==> config.mk <==
export PLATFORM = ihp-sg13g2
export DESIGN_NAME = cla_pipe_adder_flat
export DESIGN_NICKNAME = d
export VERILOG_FILES = /design/src/rtl/cla_pkg.sv /design/src/rtl/cla_pipe_adder_if.sv /design/src/rtl/cla_nibble_slice.sv /design/src/rtl/cla_pipe_adder.sv /design/src/flat_wrapper.sv
export SDC_FILE = /design/constraint.sdc
export NUM_CORES = 1
export LEC_CHECK = 0
export BUFFER_PORTS_ARGS = -buffer_cell sg13g2_buf_2
export CELL_PAD_IN_SITES_DETAIL_PLACEMENT = 2
export CELL_PAD_IN_SITES_GLOBAL_PLACEMENT = 2
export CORE_UTILIZATION = 44
export DETAILED_ROUTE_END_ITERATION = 10
export MAX_ROUTING_LAYER = Metal4
export PLACE_DENSITY = 0.95
export SYNTH_ARGS = -nofsm -noshare
export SYNTH_HDL_FRONTEND = slang
export SYNTH_SLANG_ARGS = --single-unit
==> constraint.sdc <==
create_clock -name clk -period 3.18 [get_ports clk]
set_input_delay 0.795 -clock clk [delete_from_list [all_inputs] [get_ports clk]]
set_output_delay 0.795 -clock clk [all_outputs]
set_load 0.05 [all_outputs]
==> src/rtl/cla_pkg.sv <==
// rtl/cla_pkg.sv - shared constants, stage record and width check for the pipelined CLA adder.
package cla_pkg;

    localparam int NIBBLE    = 4;
    localparam int MAX_WIDTH = 64;

    // Operand and sum fields are sized for the widest legal adder; narrower builds leave the top bits zero.
    typedef struct packed {
        logic                 valid;
        logic                 sub;
        logic [MAX_WIDTH-1:0] a;
        logic [MAX_WIDTH-1:0] b;
        logic [MAX_WIDTH-1:0] sum;
        logic                 carry;
        logic                 pg;
        logic                 gg;
        logic                 ovf;
    } stage_t;

    function automatic bit width_ok(input int w);
        return (w % NIBBLE == 0) && (w >= 2 * NIBBLE) && (w <= MAX_WIDTH);
    endfunction

endpackage

==> src/rtl/cla_pipe_adder_if.sv <==
// rtl/cla_pipe_adder_if.sv - operand/result handshake bundle of the pipelined CLA adder.
interface cla_pipe_adder_if #(
    parameter int WIDTH = 16
);
    logic             in_valid;
    logic             in_ready;
    logic [WIDTH-1:0] a;
    logic [WIDTH-1:0] b;
    logic             cin;
    logic             sub;
    logic             out_valid;
    logic             out_ready;
    logic [WIDTH-1:0] sum;
    logic             cout;
    logic             ovf;
    logic             pg;
    logic             gg;

    modport master (
        output in_valid, a, b, cin, sub, out_ready,
        input  in_ready, out_valid, sum, cout, ovf, pg, gg
    );

    modport slave (
        input  in_valid, a, b, cin, sub, out_ready,
        output in_ready, out_valid, sum, cout, ovf, pg, gg
    );
endinterface

==> src/rtl/cla_nibble_slice.sv <==
// rtl/cla_nibble_slice.sv - combinational 4-bit carry-lookahead block.
module cla_nibble_slice (
    input  logic [3:0] a,
    input  logic [3:0] b,
    input  logic       c,
    output logic [3:0] s,
    output logic       p_group,
    output logic       g_group,
    output logic       c_out
);
    logic [3:0] w_p;
    logic [3:0] w_g;
    logic [3:0] w_c;

    assign w_p = a ^ b;
    assign w_g = a & b;

    assign w_c[0] = c;
    assign w_c[1] = w_g[0] | (w_p[0] & c);
    assign w_c[2] = w_g[1] | (w_p[1] & w_g[0]) | (w_p[1] & w_p[0] & c);
    assign w_c[3] = w_g[2] | (w_p[2] & w_g[1]) | (w_p[2] & w_p[1] & w_g[0])
                  | (w_p[2] & w_p[1] & w_p[0] & c);

    assign s       = w_p ^ w_c;
    assign p_group = &w_p;
    assign g_group = w_g[3] | (w_p[3] & w_g[2]) | (w_p[3] & w_p[2] & w_g[1])
                   | (w_p[3] & w_p[2] & w_p[1] & w_g[0]);
    assign c_out   = g_group | (p_group & c);
endmodule

==> src/rtl/cla_pipe_adder.sv <==
// rtl/cla_pipe_adder.sv - pipelined carry-lookahead adder/subtractor, one nibble resolved per stage.
module cla_pipe_adder
    import cla_pkg::*;
#(
    parameter int WIDTH = 16
) (
    input  logic              clk,
    input  logic              rst_n,
    cla_pipe_adder_if.slave   bus
);
    localparam int BLOCKS = WIDTH / NIBBLE;

    if (!width_ok(WIDTH)) begin : g_bad_width
        $error("cla_pipe_adder: WIDTH must be a multiple of 4 between 8 and %0d", MAX_WIDTH);
    end

    stage_t [BLOCKS-1:0] r_stage;
    stage_t [BLOCKS-1:0] w_nxt;
    stage_t              w_in;
    logic                w_stall;
    logic                w_unused;

    // Subtraction is folded in before stage 0: b is inverted and the carry-in forced high.
    always_comb begin
        w_in              = '0;
        w_in.valid        = bus.in_valid;
        w_in.sub          = bus.sub;
        w_in.a[WIDTH-1:0] = bus.a;
        w_in.b[WIDTH-1:0] = bus.sub ? ~bus.b : bus.b;
        w_in.carry        = bus.sub | bus.cin;
        w_in.pg           = 1'b1;
    end

    for (genvar k = 0; k < BLOCKS; k++) begin : g_stage
        stage_t            w_src;
        stage_t            w_res;
        logic [NIBBLE-1:0] w_s;
        logic              w_p;
        logic              w_g;
        logic              w_co;

        if (k == 0) begin : g_head
            assign w_src = w_in;
        end else begin : g_tail
            assign w_src = r_stage[k-1];
        end

        cla_nibble_slice u_slice (
            .a       (w_src.a[NIBBLE*k +: NIBBLE]),
            .b       (w_src.b[NIBBLE*k +: NIBBLE]),
            .c       (w_src.carry),
            .s       (w_s),
            .p_group (w_p),
            .g_group (w_g),
            .c_out   (w_co)
        );

        // ovf is refreshed every stage; only the value computed on the top nibble survives.
        always_comb begin
            w_res                          = w_src;
            w_res.sum[NIBBLE*k +: NIBBLE]  = w_s;
            w_res.carry                    = w_co;
            w_res.pg                       = w_src.pg & w_p;
            w_res.gg                       = w_g | (w_p & w_src.gg);
            w_res.ovf                      = w_co ^ w_s[NIBBLE-1]
                                           ^ w_src.a[NIBBLE*k+NIBBLE-1]
                                           ^ w_src.b[NIBBLE*k+NIBBLE-1];
        end

        assign w_nxt[k] = w_res;
    end

    assign w_stall = r_stage[BLOCKS-1].valid & ~bus.out_ready;

    always_ff @(posedge clk or negedge rst_n) begin
        if (!rst_n) begin
            r_stage <= '0;
        end else if (!w_stall) begin
            r_stage <= w_nxt;
        end
    end

    assign bus.in_ready  = ~w_stall;
    assign bus.out_valid = r_stage[BLOCKS-1].valid;
    assign bus.sum       = r_stage[BLOCKS-1].sum[WIDTH-1:0];
    assign bus.cout      = r_stage[BLOCKS-1].carry;
    assign bus.ovf       = r_stage[BLOCKS-1].ovf;
    assign bus.pg        = r_stage[BLOCKS-1].pg;
    assign bus.gg        = r_stage[BLOCKS-1].gg;

    assign w_unused = ^r_stage[BLOCKS-1];
endmodule

==> src/flat_wrapper.sv <==
// flat-port wrapper written by rule: the top's interface ports become plain ports
module cla_pipe_adder_flat import cla_pkg::*;
#(
    parameter int WIDTH = 16
)
  (clk, rst_n, bus_in_valid, bus_a, bus_b, bus_cin, bus_sub, bus_out_ready, bus_in_ready, bus_out_valid, bus_sum, bus_cout, bus_ovf, bus_pg, bus_gg);
  cla_pipe_adder_if #(.WIDTH(WIDTH)) bus_i ();
  input  logic clk;
  input  logic rst_n;
  input wire logic [$bits(bus_i.in_valid)-1:0] bus_in_valid;
  input wire logic [$bits(bus_i.a)-1:0] bus_a;
  input wire logic [$bits(bus_i.b)-1:0] bus_b;
  input wire logic [$bits(bus_i.cin)-1:0] bus_cin;
  input wire logic [$bits(bus_i.sub)-1:0] bus_sub;
  input wire logic [$bits(bus_i.out_ready)-1:0] bus_out_ready;
  output wire logic [$bits(bus_i.in_ready)-1:0] bus_in_ready;
  output wire logic [$bits(bus_i.out_valid)-1:0] bus_out_valid;
  output wire logic [$bits(bus_i.sum)-1:0] bus_sum;
  output wire logic [$bits(bus_i.cout)-1:0] bus_cout;
  output wire logic [$bits(bus_i.ovf)-1:0] bus_ovf;
  output wire logic [$bits(bus_i.pg)-1:0] bus_pg;
  output wire logic [$bits(bus_i.gg)-1:0] bus_gg;
  assign bus_i.in_valid = bus_in_valid;
  assign bus_i.a = bus_a;
  assign bus_i.b = bus_b;
  assign bus_i.cin = bus_cin;
  assign bus_i.sub = bus_sub;
  assign bus_i.out_ready = bus_out_ready;
  assign bus_in_ready = bus_i.in_ready;
  assign bus_out_valid = bus_i.out_valid;
  assign bus_sum = bus_i.sum;
  assign bus_cout = bus_i.cout;
  assign bus_ovf = bus_i.ovf;
  assign bus_pg = bus_i.pg;
  assign bus_gg = bus_i.gg;
  cla_pipe_adder #(.WIDTH(WIDTH)) u_core (.clk(clk), .rst_n(rst_n), .bus(bus_i));
endmodule
==> results of run 1 <==
-- routing by layer --
layer | up-vias | global-route usage [%]
Metal3 | 91 | 11.1
Metal4 | 0 | 0.396
Metal2 | 1882 | 25.8
Metal1 | 1922 | -
Metal5 | - | -
-- kinds of logic (layout without fill, tap and decap cells) --
kind of cell	Yosys count	count (layout)	share of synthesized area (%)
multiplexers	63	63	12.1
buffers and inverters	52	144	5.32
AO/OA/AOI/OAI	88	88	9.07
XOR/XNOR	45	45	6.93
flip-flops	105	105	54.6
AND/OR/NAND/NOR	131	131	11.9
-- how the worst min path moves through the flow --
stage	slack [ns]	endpoint	cells after the start
6_report	0.29	u_core.g_stage[1].w_res[76]	2
5_1_grt	0.30	u_core.g_stage[2].w_res[78]	2
4_1_cts	0.29	u_core.g_stage[1].w_res[76]	2
3_5_place_dp	0.28	u_core.g_stage[1].w_res[5]	2
3_3_place_gp	0.27	u_core.g_stage[1].w_res[81]	2
2_1_floorplan	0.26	u_core.g_stage[1].w_res[80]	2
-- registers in the layout, indices dropped and copies added (netlist names) --
signal,cells
u_core.bus.cout,1
u_core.bus.gg,1
u_core.bus.out_valid,1
u_core.bus.ovf,1
u_core.bus.pg,1
u_core.bus.sum,16
u_core.g_stage.w_res,75
u_core.g_stage.w_src,9
-- tightest hold or removal path, delay by kind of cell, from the launching register on --
kind	cells	cell delay (ns)
DFF	1	0.18
AOI/OAI and AO/OA	1	0.04
and+or+nand+nor	1	0.04
-- power groups by stage --
stage | logic, mW | registers [mW] | clock network (mW)
final | 1.54 | 2.87 | 1.17
after global routing | 1.67 | 2.92 | 1.23
after CTS | 1.55 | 2.88 | 1.18
after detailed placement | 1.47 | 2.87 | 0
after global placement | 1.38 | 2.82 | 0
after floorplan | 1.01 | 2.90 | 0
-- stage by stage --
step | instance area [µm²] | cells | setup slack (ns) | utilization, % | hold slack [ns]
floorplan | 9420 | 484 | 1.12 | - | 0.262
global placement | 9870 | 552 | 0.882 | 47.1 | 0.271
detailed placement | 9870 | 552 | 0.858 | 47.1 | 0.279
CTS | 10700 | 576 | 0.814 | 50.8 | 0.292
global route | 10700 | 576 | 0.740 | 50.8 | 0.296
finish | 10700 | 576 | 0.811 | 50.8 | 0.290
-- final cells by class --
class / count / area [µm²]
timing repair buffer: 105 / 869
fill: 1260 / 10300
clock buffer: 17 / 749
inverter: 15 / 81.6
clock inverter: 7 / 38.1
sequential: 105 / 5140
multi-input combinational: 327 / 3780
-- layout by cell type (no fill, tap or decap), drive strengths merged, types with 2 or more instances in the layout --
master,instances
a22oi,10
a21o,9
or3,2
a21oi,29
xor2,11
or4,3
nor3,17
and4,2
inv,22
dfrbpq,105
and2,4
buf,122
or2,5
nor4,4
nor2b,8
mux2,63
o21ai,39
nor2,36
nand3,5
nand4,3
nand2b,11
nand2,30
xnor2,34
==> metrics.md, run 1 <==
| Metric | Value |
|---|---|
| Outcome | `finished with violations` |
| Failing checks | `fanout limit` |
| Crit path capture type | `output pin` |
| Net load switching power | `1.60 mW` |
| Hold WC Path Type | `flip-flop to flip-flop` |
| Die height | `181 µm` |
| Ys Warns | `1` |
| Worst-Skew Late Latency | `0.30 ns` |
| Synth cell count leaders | `dfrbpq_1 (105), mux2_1 (63), o21ai_1 (39)` |
| Yosys reg bits | `105` |
| Fin nets | `609` |
| H-tree Lvls | `4` |
| First-pass detailed-route iteration total | `4` |
| Via-per-instance ratio | `6.76` |
| Main synth FF type | `dfrbpq_1` |
| Starting Density | `44.9%` |
| Power, Total | `5.58 mW` |
| Port Buffers | `59` |
| ANT cells | `0` |
| Post-Syn Nets | `522` |
| Setup CP Type | `input pin to output pin` |
| Final setup vio count | `0` |
| Flop pwr share | `51.4%` |
| Slew Viols, Final | `0` |
| Post-DRT Antenna Nets | `0` |
| Count leader, synth | `dfrbpq_1` |
| DRC | `0` |
| Fmax | `422 MHz` |
| Unrepaired setup endpoints after global routing | `false` |
| Portion of total power attributed to combinational logic | `27.7%` |
| Setup crit end | `bus_in_ready` |
| Max-fanout violation count | `1` |
| Vias after detailed routing | `3,895` |
| Hold wc startpoint | `u_core.g_stage[1].w_res[76]` |
| Maximum number of pins on one net before global-route repair | `17` |
| DR iter-0 viols | `246` |
| Worst r2r src | `u_core.bus.out_valid` |
| Synth unique cells | `30` |
| Static Leakage | `705 nW` |
| Hold_buf cts | `0` |
| Area delta synth->final | `13.1%` |
| DIE AREA | `0.0329 mm²` |
| Data required, critical path | `2.38 ns` |
| Metal3 WL | `7680 µm` |
| Cells on worst reg2reg path | `6` |
| Pwr/cell area | `523 mW/mm²` |
| Setup bufs post-CTS | `0` |
| Min Tclk post-route | `2.37 ns` |
| Net Sw Frac | `28.8%` |
| Maxcap violations | `0` |
| Post-CTS resize count | `0` |
| WP data arrival | `1.57 ns` |
| Cts bufs inserted | `17` |
| CTS tree | `built` |
| CP bufs+invs | `3` |
| Mapped Cells | `484` |
| DP HPWL | `14,400 µm` |
| Avg Cell Area, Syn | `19.5 µm²` |
| Avg WL per Cell | `36.6 µm` |
| Max IR drop VDD | `9240 µV` |
| Total gr overflow | `0` |
| Top post-synthesis cells by area | `dfrbpq_1 (55%), mux2_1 (12%), xnor2_1 (5.2%)` |
| First-pass GRT wire length | `32,900 µm` |
| Worst setup path startpoint | `bus_out_ready` |
| Total Routing Usage GR | `12.3%` |
| FP Rows | `38` |
| FF-to-FF End | `u_core.g_stage[2].w_res[76]` |
| Cell Area, Synth | `0.00942 mm²` |
| Crit path cell chain | `buf_2 > nor2b_1 > inv_1 > buf_2` |
| Post-synthesis sequential area ratio | `54.6%` |
| Routed wire length | `21,100 µm` |
| Metal2 wire length | `12,600 µm` |
| Die Span X | `181 µm` |
| Core footprint | `0.0210 mm²` |
| Worst-path maximum fanout | `8` |
| Post-synth top area share | `54.6%` |
| Worst Tran Pin Value | `0.310 ns` |
| Total negative slack | `0 ns` |
| Slowest stage delay, CP | `0.28 ns` |
| Critical path depth | `4` |
| Clock Path Buffers | `2` |
| Vias in the first global route | `4,212` |
| Root buffer cell | `buf_8` |
| CP max-delay cell | `inv_1` |
| Clock transition at the registers of the reported paths | `0.03 ns` |
| Final Hold Violating Endpoints | `0` |
| Global placement routability congestion | `0.599` |
| CP most frequent cell | `buf_2` |
| Power Internal | `3.97 mW` |
| Share of cells above drive strength 1 | `13.5%` |
| Initial antenna violation count | `0` |
| Taps Inserted | `0` |
| Top routing layer in use | `Metal4` |
| Metal4 Wirelength | `828 µm` |
| Kind of cell adding the most delay to the critical path | `buffers and inverters` |
| CP Launch Type | `input pin` |
| Clock skew | `0.0150 ns` |
| I/O pin total | `60` |
| Area leader, netlist | `dfrbpq_1` |
| Clock network power share | `20.9%` |
| Final worst-path cycle share | `74.5%` |
| Worst reg-to-reg setup slack | `1.47 ns` |
| Max-slew headroom at the worst pin | `87.6%` |
| Num Clock Sinks | `105` |
No activity file was read; power rests on OpenSTA's default activity.
==> run 2: changes to the inputs <==
--- a/config.mk
+++ b/config.mk
@@ -8,10 +8,10 @@
 export BUFFER_PORTS_ARGS = -buffer_cell sg13g2_buf_2
 export CELL_PAD_IN_SITES_DETAIL_PLACEMENT = 2
 export CELL_PAD_IN_SITES_GLOBAL_PLACEMENT = 2
-export CORE_UTILIZATION = 44
+export CORE_UTILIZATION = 37
 export DETAILED_ROUTE_END_ITERATION = 10
 export MAX_ROUTING_LAYER = Metal4
-export PLACE_DENSITY = 0.95
+export PLACE_DENSITY = 0.88
 export SYNTH_ARGS = -nofsm -noshare
 export SYNTH_HDL_FRONTEND = slang
 export SYNTH_SLANG_ARGS = --single-unit
==> constraint.sdc (replaced) <==
create_clock -name clk -period 2.1 [get_ports clk]
set_input_delay 0.525 -clock clk [delete_from_list [all_inputs] [get_ports clk]]
set_output_delay 0.525 -clock clk [all_outputs]
set_load 0.05 [all_outputs]
==> run 2 against run 1 <==
  * The flow still finishes with violations (fanout limit)
  * Sequential cell count unchanged
  * Power up 50%
  * Combinational power up 49%
  * Utilization down 7.4 points
  * Count of clock-buffer cells in the layout unchanged
  * Critical path depth unchanged
  * Wire length down 9.9%
  * Sequential share of layout area down 0.17 points
  * Via count down 2.0%
  * Largest cell class unchanged
  * Largest power group unchanged
==> metrics.md, run 2 (synthesis results as in run 1) <==
| Metric | Value |
|---|---|
| Outcome | `finished with violations` |
| Failing checks | `fanout limit` |
| Pwr/cell area | `782 mW/mm² (+49%)` |
| CTS tree | `built` |
| Cts bufs inserted | `17 (unchanged)` |
| Maxcap violations | `0 (unchanged)` |
| Portion of total power attributed to combinational logic | `27.5% (-0.2 points)` |
| Post-DRT Antenna Nets | `0 (unchanged)` |
| CP bufs+invs | `3 (unchanged)` |
| Net Sw Frac | `28.0% (-0.76 points)` |
| Avg WL per Cell | `32.7 µm (-11%)` |
| Flop pwr share | `51.6% (+0.2 points)` |
| Max-slew headroom at the worst pin | `88.5% (+0.87 points)` |
| Num Clock Sinks | `105 (unchanged)` |
| Vias after detailed routing | `3,819 (-2.0%)` |
| Via-per-instance ratio | `6.58 (-2.6%)` |
| First-pass detailed-route iteration total | `4 (unchanged)` |
| Fin area | `0.0107 mm² (+0.36%)` |
| Worst-Skew Late Latency | `0.29 ns (about the same)` |
| ANT cells | `0 (unchanged)` |
| Fmax | `577 MHz` |
| Worst setup path startpoint | `bus_out_ready` |
| Initial antenna violation count | `0 (unchanged)` |
| Vias in the first global route | `4,198 (-0.33%)` |
| H-tree Lvls | `4 (unchanged)` |
| CP max-delay cell | `inv_1` |
| Setup CP Type | `input pin to output pin` |
| Clock network power share | `20.9% (about the same)` |
| Final worst-path cycle share | `82.6%` |
| Min Tclk post-route | `1.73 ns` |
| Die height | `195 µm (+7.3%)` |
| First-pass GRT wire length | `29,900 µm (-9.1%)` |
| Setup bufs post-CTS | `0 (unchanged)` |
| Hold WC Path Type | `flip-flop to flip-flop` |
| Fin nets | `613 (+0.66%)` |
| Maximum number of pins on one net before global-route repair | `17 (unchanged)` |
| DIE AREA | `0.0379 mm² (+15%)` |
| Taps Inserted | `0 (unchanged)` |
| Slew Viols, Final | `0 (unchanged)` |
| Worst r2r src | `u_core.bus.out_valid` |
| Leading cell type in the layout, fill and taps excluded | `dfrbpq_1` |
| Total negative slack | `0 ns (unchanged)` |
| Post-CTS resize count | `0 (unchanged)` |
| Root buffer cell | `buf_8` |
| Share of cells above drive strength 1 | `13.8% (+0.25 points)` |
| Clock Path Buffers | `2 (unchanged)` |
| Routed wire length | `19,000 µm (-9.9%)` |
| FF-to-FF End | `u_core.g_stage[3].w_res[12]` |
| Worst-path maximum fanout | `6 (-2)` |
| Setup crit end | `bus_in_ready` |
| Worst hold stages | `2 (unchanged)` |
| Most frequent cells in the layout | `dfrbpq_1 (105), mux2_1 (63), buf_2 (60)` |
| FP Rows | `41 (+7.9%)` |
| Max-fanout violation count | `1 (unchanged)` |
| Worst reg-to-reg setup slack | `0.50 ns (-0.97 ns)` |
| Cell Area, Placed | `0.00991 mm² (+0.39%)` |
| Hold_buf cts | `0 (unchanged)` |
| Global placement routability congestion | `0.587 (-2.0%)` |
| Area delta synth->final | `13.5%` |
| Data required, critical path | `1.57 ns (-0.81 ns)` |
| Starting Density | `38.3% (-6.7 points)` |
| Crit path cell chain | `buf_2 > nor2b_1 > inv_1 > buf_2` |
| Port Buffers | `59 (unchanged)` |
| Kind of cell adding the most delay to the critical path | `buffers and inverters` |
| Final setup vio count | `0 (unchanged)` |
| Net load switching power | `2.34 mW (+46%)` |
| CP most frequent cell | `buf_2` |
| Crit path capture type | `output pin` |
| I/O pin total | `60 (unchanged)` |
| DP HPWL | `13,900 µm (-3.9%)` |
| Core footprint | `0.0246 mm² (+17%)` |
| Worst Tran Pin Value | `0.288 ns (-0.0217 ns)` |
| Slowest stage delay, CP | `0.23 ns (-0.05 ns)` |
| DRC | `0 (unchanged)` |
| Max reg flops | `75 (unchanged)` |
| DR iter-0 viols | `150 (-39%)` |
| Cells on worst reg2reg path | `7 (+1)` |
| Final Hold Violating Endpoints | `0 (unchanged)` |
| WP data arrival | `1.21 ns (-0.36 ns)` |
| Clock transition at the registers of the reported paths | `0.03 ns (about the same)` |
| Power Internal | `6.02 mW (+52%)` |
| Static Leakage | `933 nW (+32%)` |
| Total Routing Usage GR | `9.35% (-3.0 points)` |
| CP Launch Type | `input pin` |
| Clock skew | `0.00432 ns (-0.0107 ns)` |
| Critical path depth | `4 (unchanged)` |
| Unrepaired setup endpoints after global routing | `false` |
| Total gr overflow | `0 (unchanged)` |
| Die Span X | `195 µm (+7.3%)` |
| Max IR drop VDD | `6060 µV (-34%)` |
[run 2: changes by cell type in the layout (fill, tap and decap cells not counted), sizes merged]
cell  delta
buf      +4
[run 2: cell type report]
class / count / area (µm²)
Timing Repair Buffer: 109 / 907
Clock buffer: 17 / 749
Inverter: 15 / 81.6
Multi-Input combinational cell: 327 / 3780
Sequential cell: 105 / 5140
Fill cell: 1530 / 13900
Clock inverter: 7 / 38.1
[run 2: power by group through the flow]
stage	clock network, mW	logic [mW]	registers (mW)
global placement	0	2.10	4.28
finish	1.75	2.30	4.32
detailed placement	0	2.23	4.33
global route	1.84	2.50	4.40
floorplan	0	1.52	4.39
CTS	1.76	2.32	4.33
[run 2: tightest hold or removal path: stages (launching register included)]
cell	delay [ns]
dfrbpq_1	0.17
nand2_1	0.04
o21ai_1	0.04
[run 2: metrics by stage]
stage | hold WS, ns | setup WS, ns | utilization, % | cells | power, mW
CTS | 0.286 | 0.355 | 43.4 | 580 | 8.40
detailed placement | 0.278 | 0.242 | 40.2 | 556 | 6.56
floorplan | 0.262 | 0.579 | - | 484 | 5.92
global route | 0.303 | 0.305 | 43.4 | 580 | 8.74
global placement | 0.272 | 0.424 | 40.2 | 556 | 6.39
finish | 0.282 | 0.366 | 43.4 | 580 | 8.36
[run 2: worst min-delay path by stage]
stage / from / endpoint / slack, ns
2_1_floorplan: u_core.g_stage[1].w_res[80] / u_core.g_stage[1].w_res[80] / 0.26
3_3_place_gp: u_core.g_stage[1].w_res[80] / u_core.g_stage[1].w_res[80] / 0.27
3_5_place_dp: u_core.g_stage[1].w_res[77] / u_core.g_stage[1].w_res[77] / 0.28
4_1_cts: u_core.g_stage[1].w_res[77] / u_core.g_stage[1].w_res[77] / 0.29
5_1_grt: u_core.g_stage[1].w_res[76] / u_core.g_stage[1].w_res[76] / 0.30
6_report: u_core.g_stage[1].w_res[77] / u_core.g_stage[1].w_res[77] / 0.28
[run 2: per-layer routing]
layer   global-route usage [%]  share of wire (%)  up-vias  wire, µm
Metal5                       -                  0        -         0
Metal4                       0               0.22        0        41
Metal3                    9.91                 42       14      7940
Metal2                    18.0                 58     1866     11000
Metal1                       -                  -     1939         -
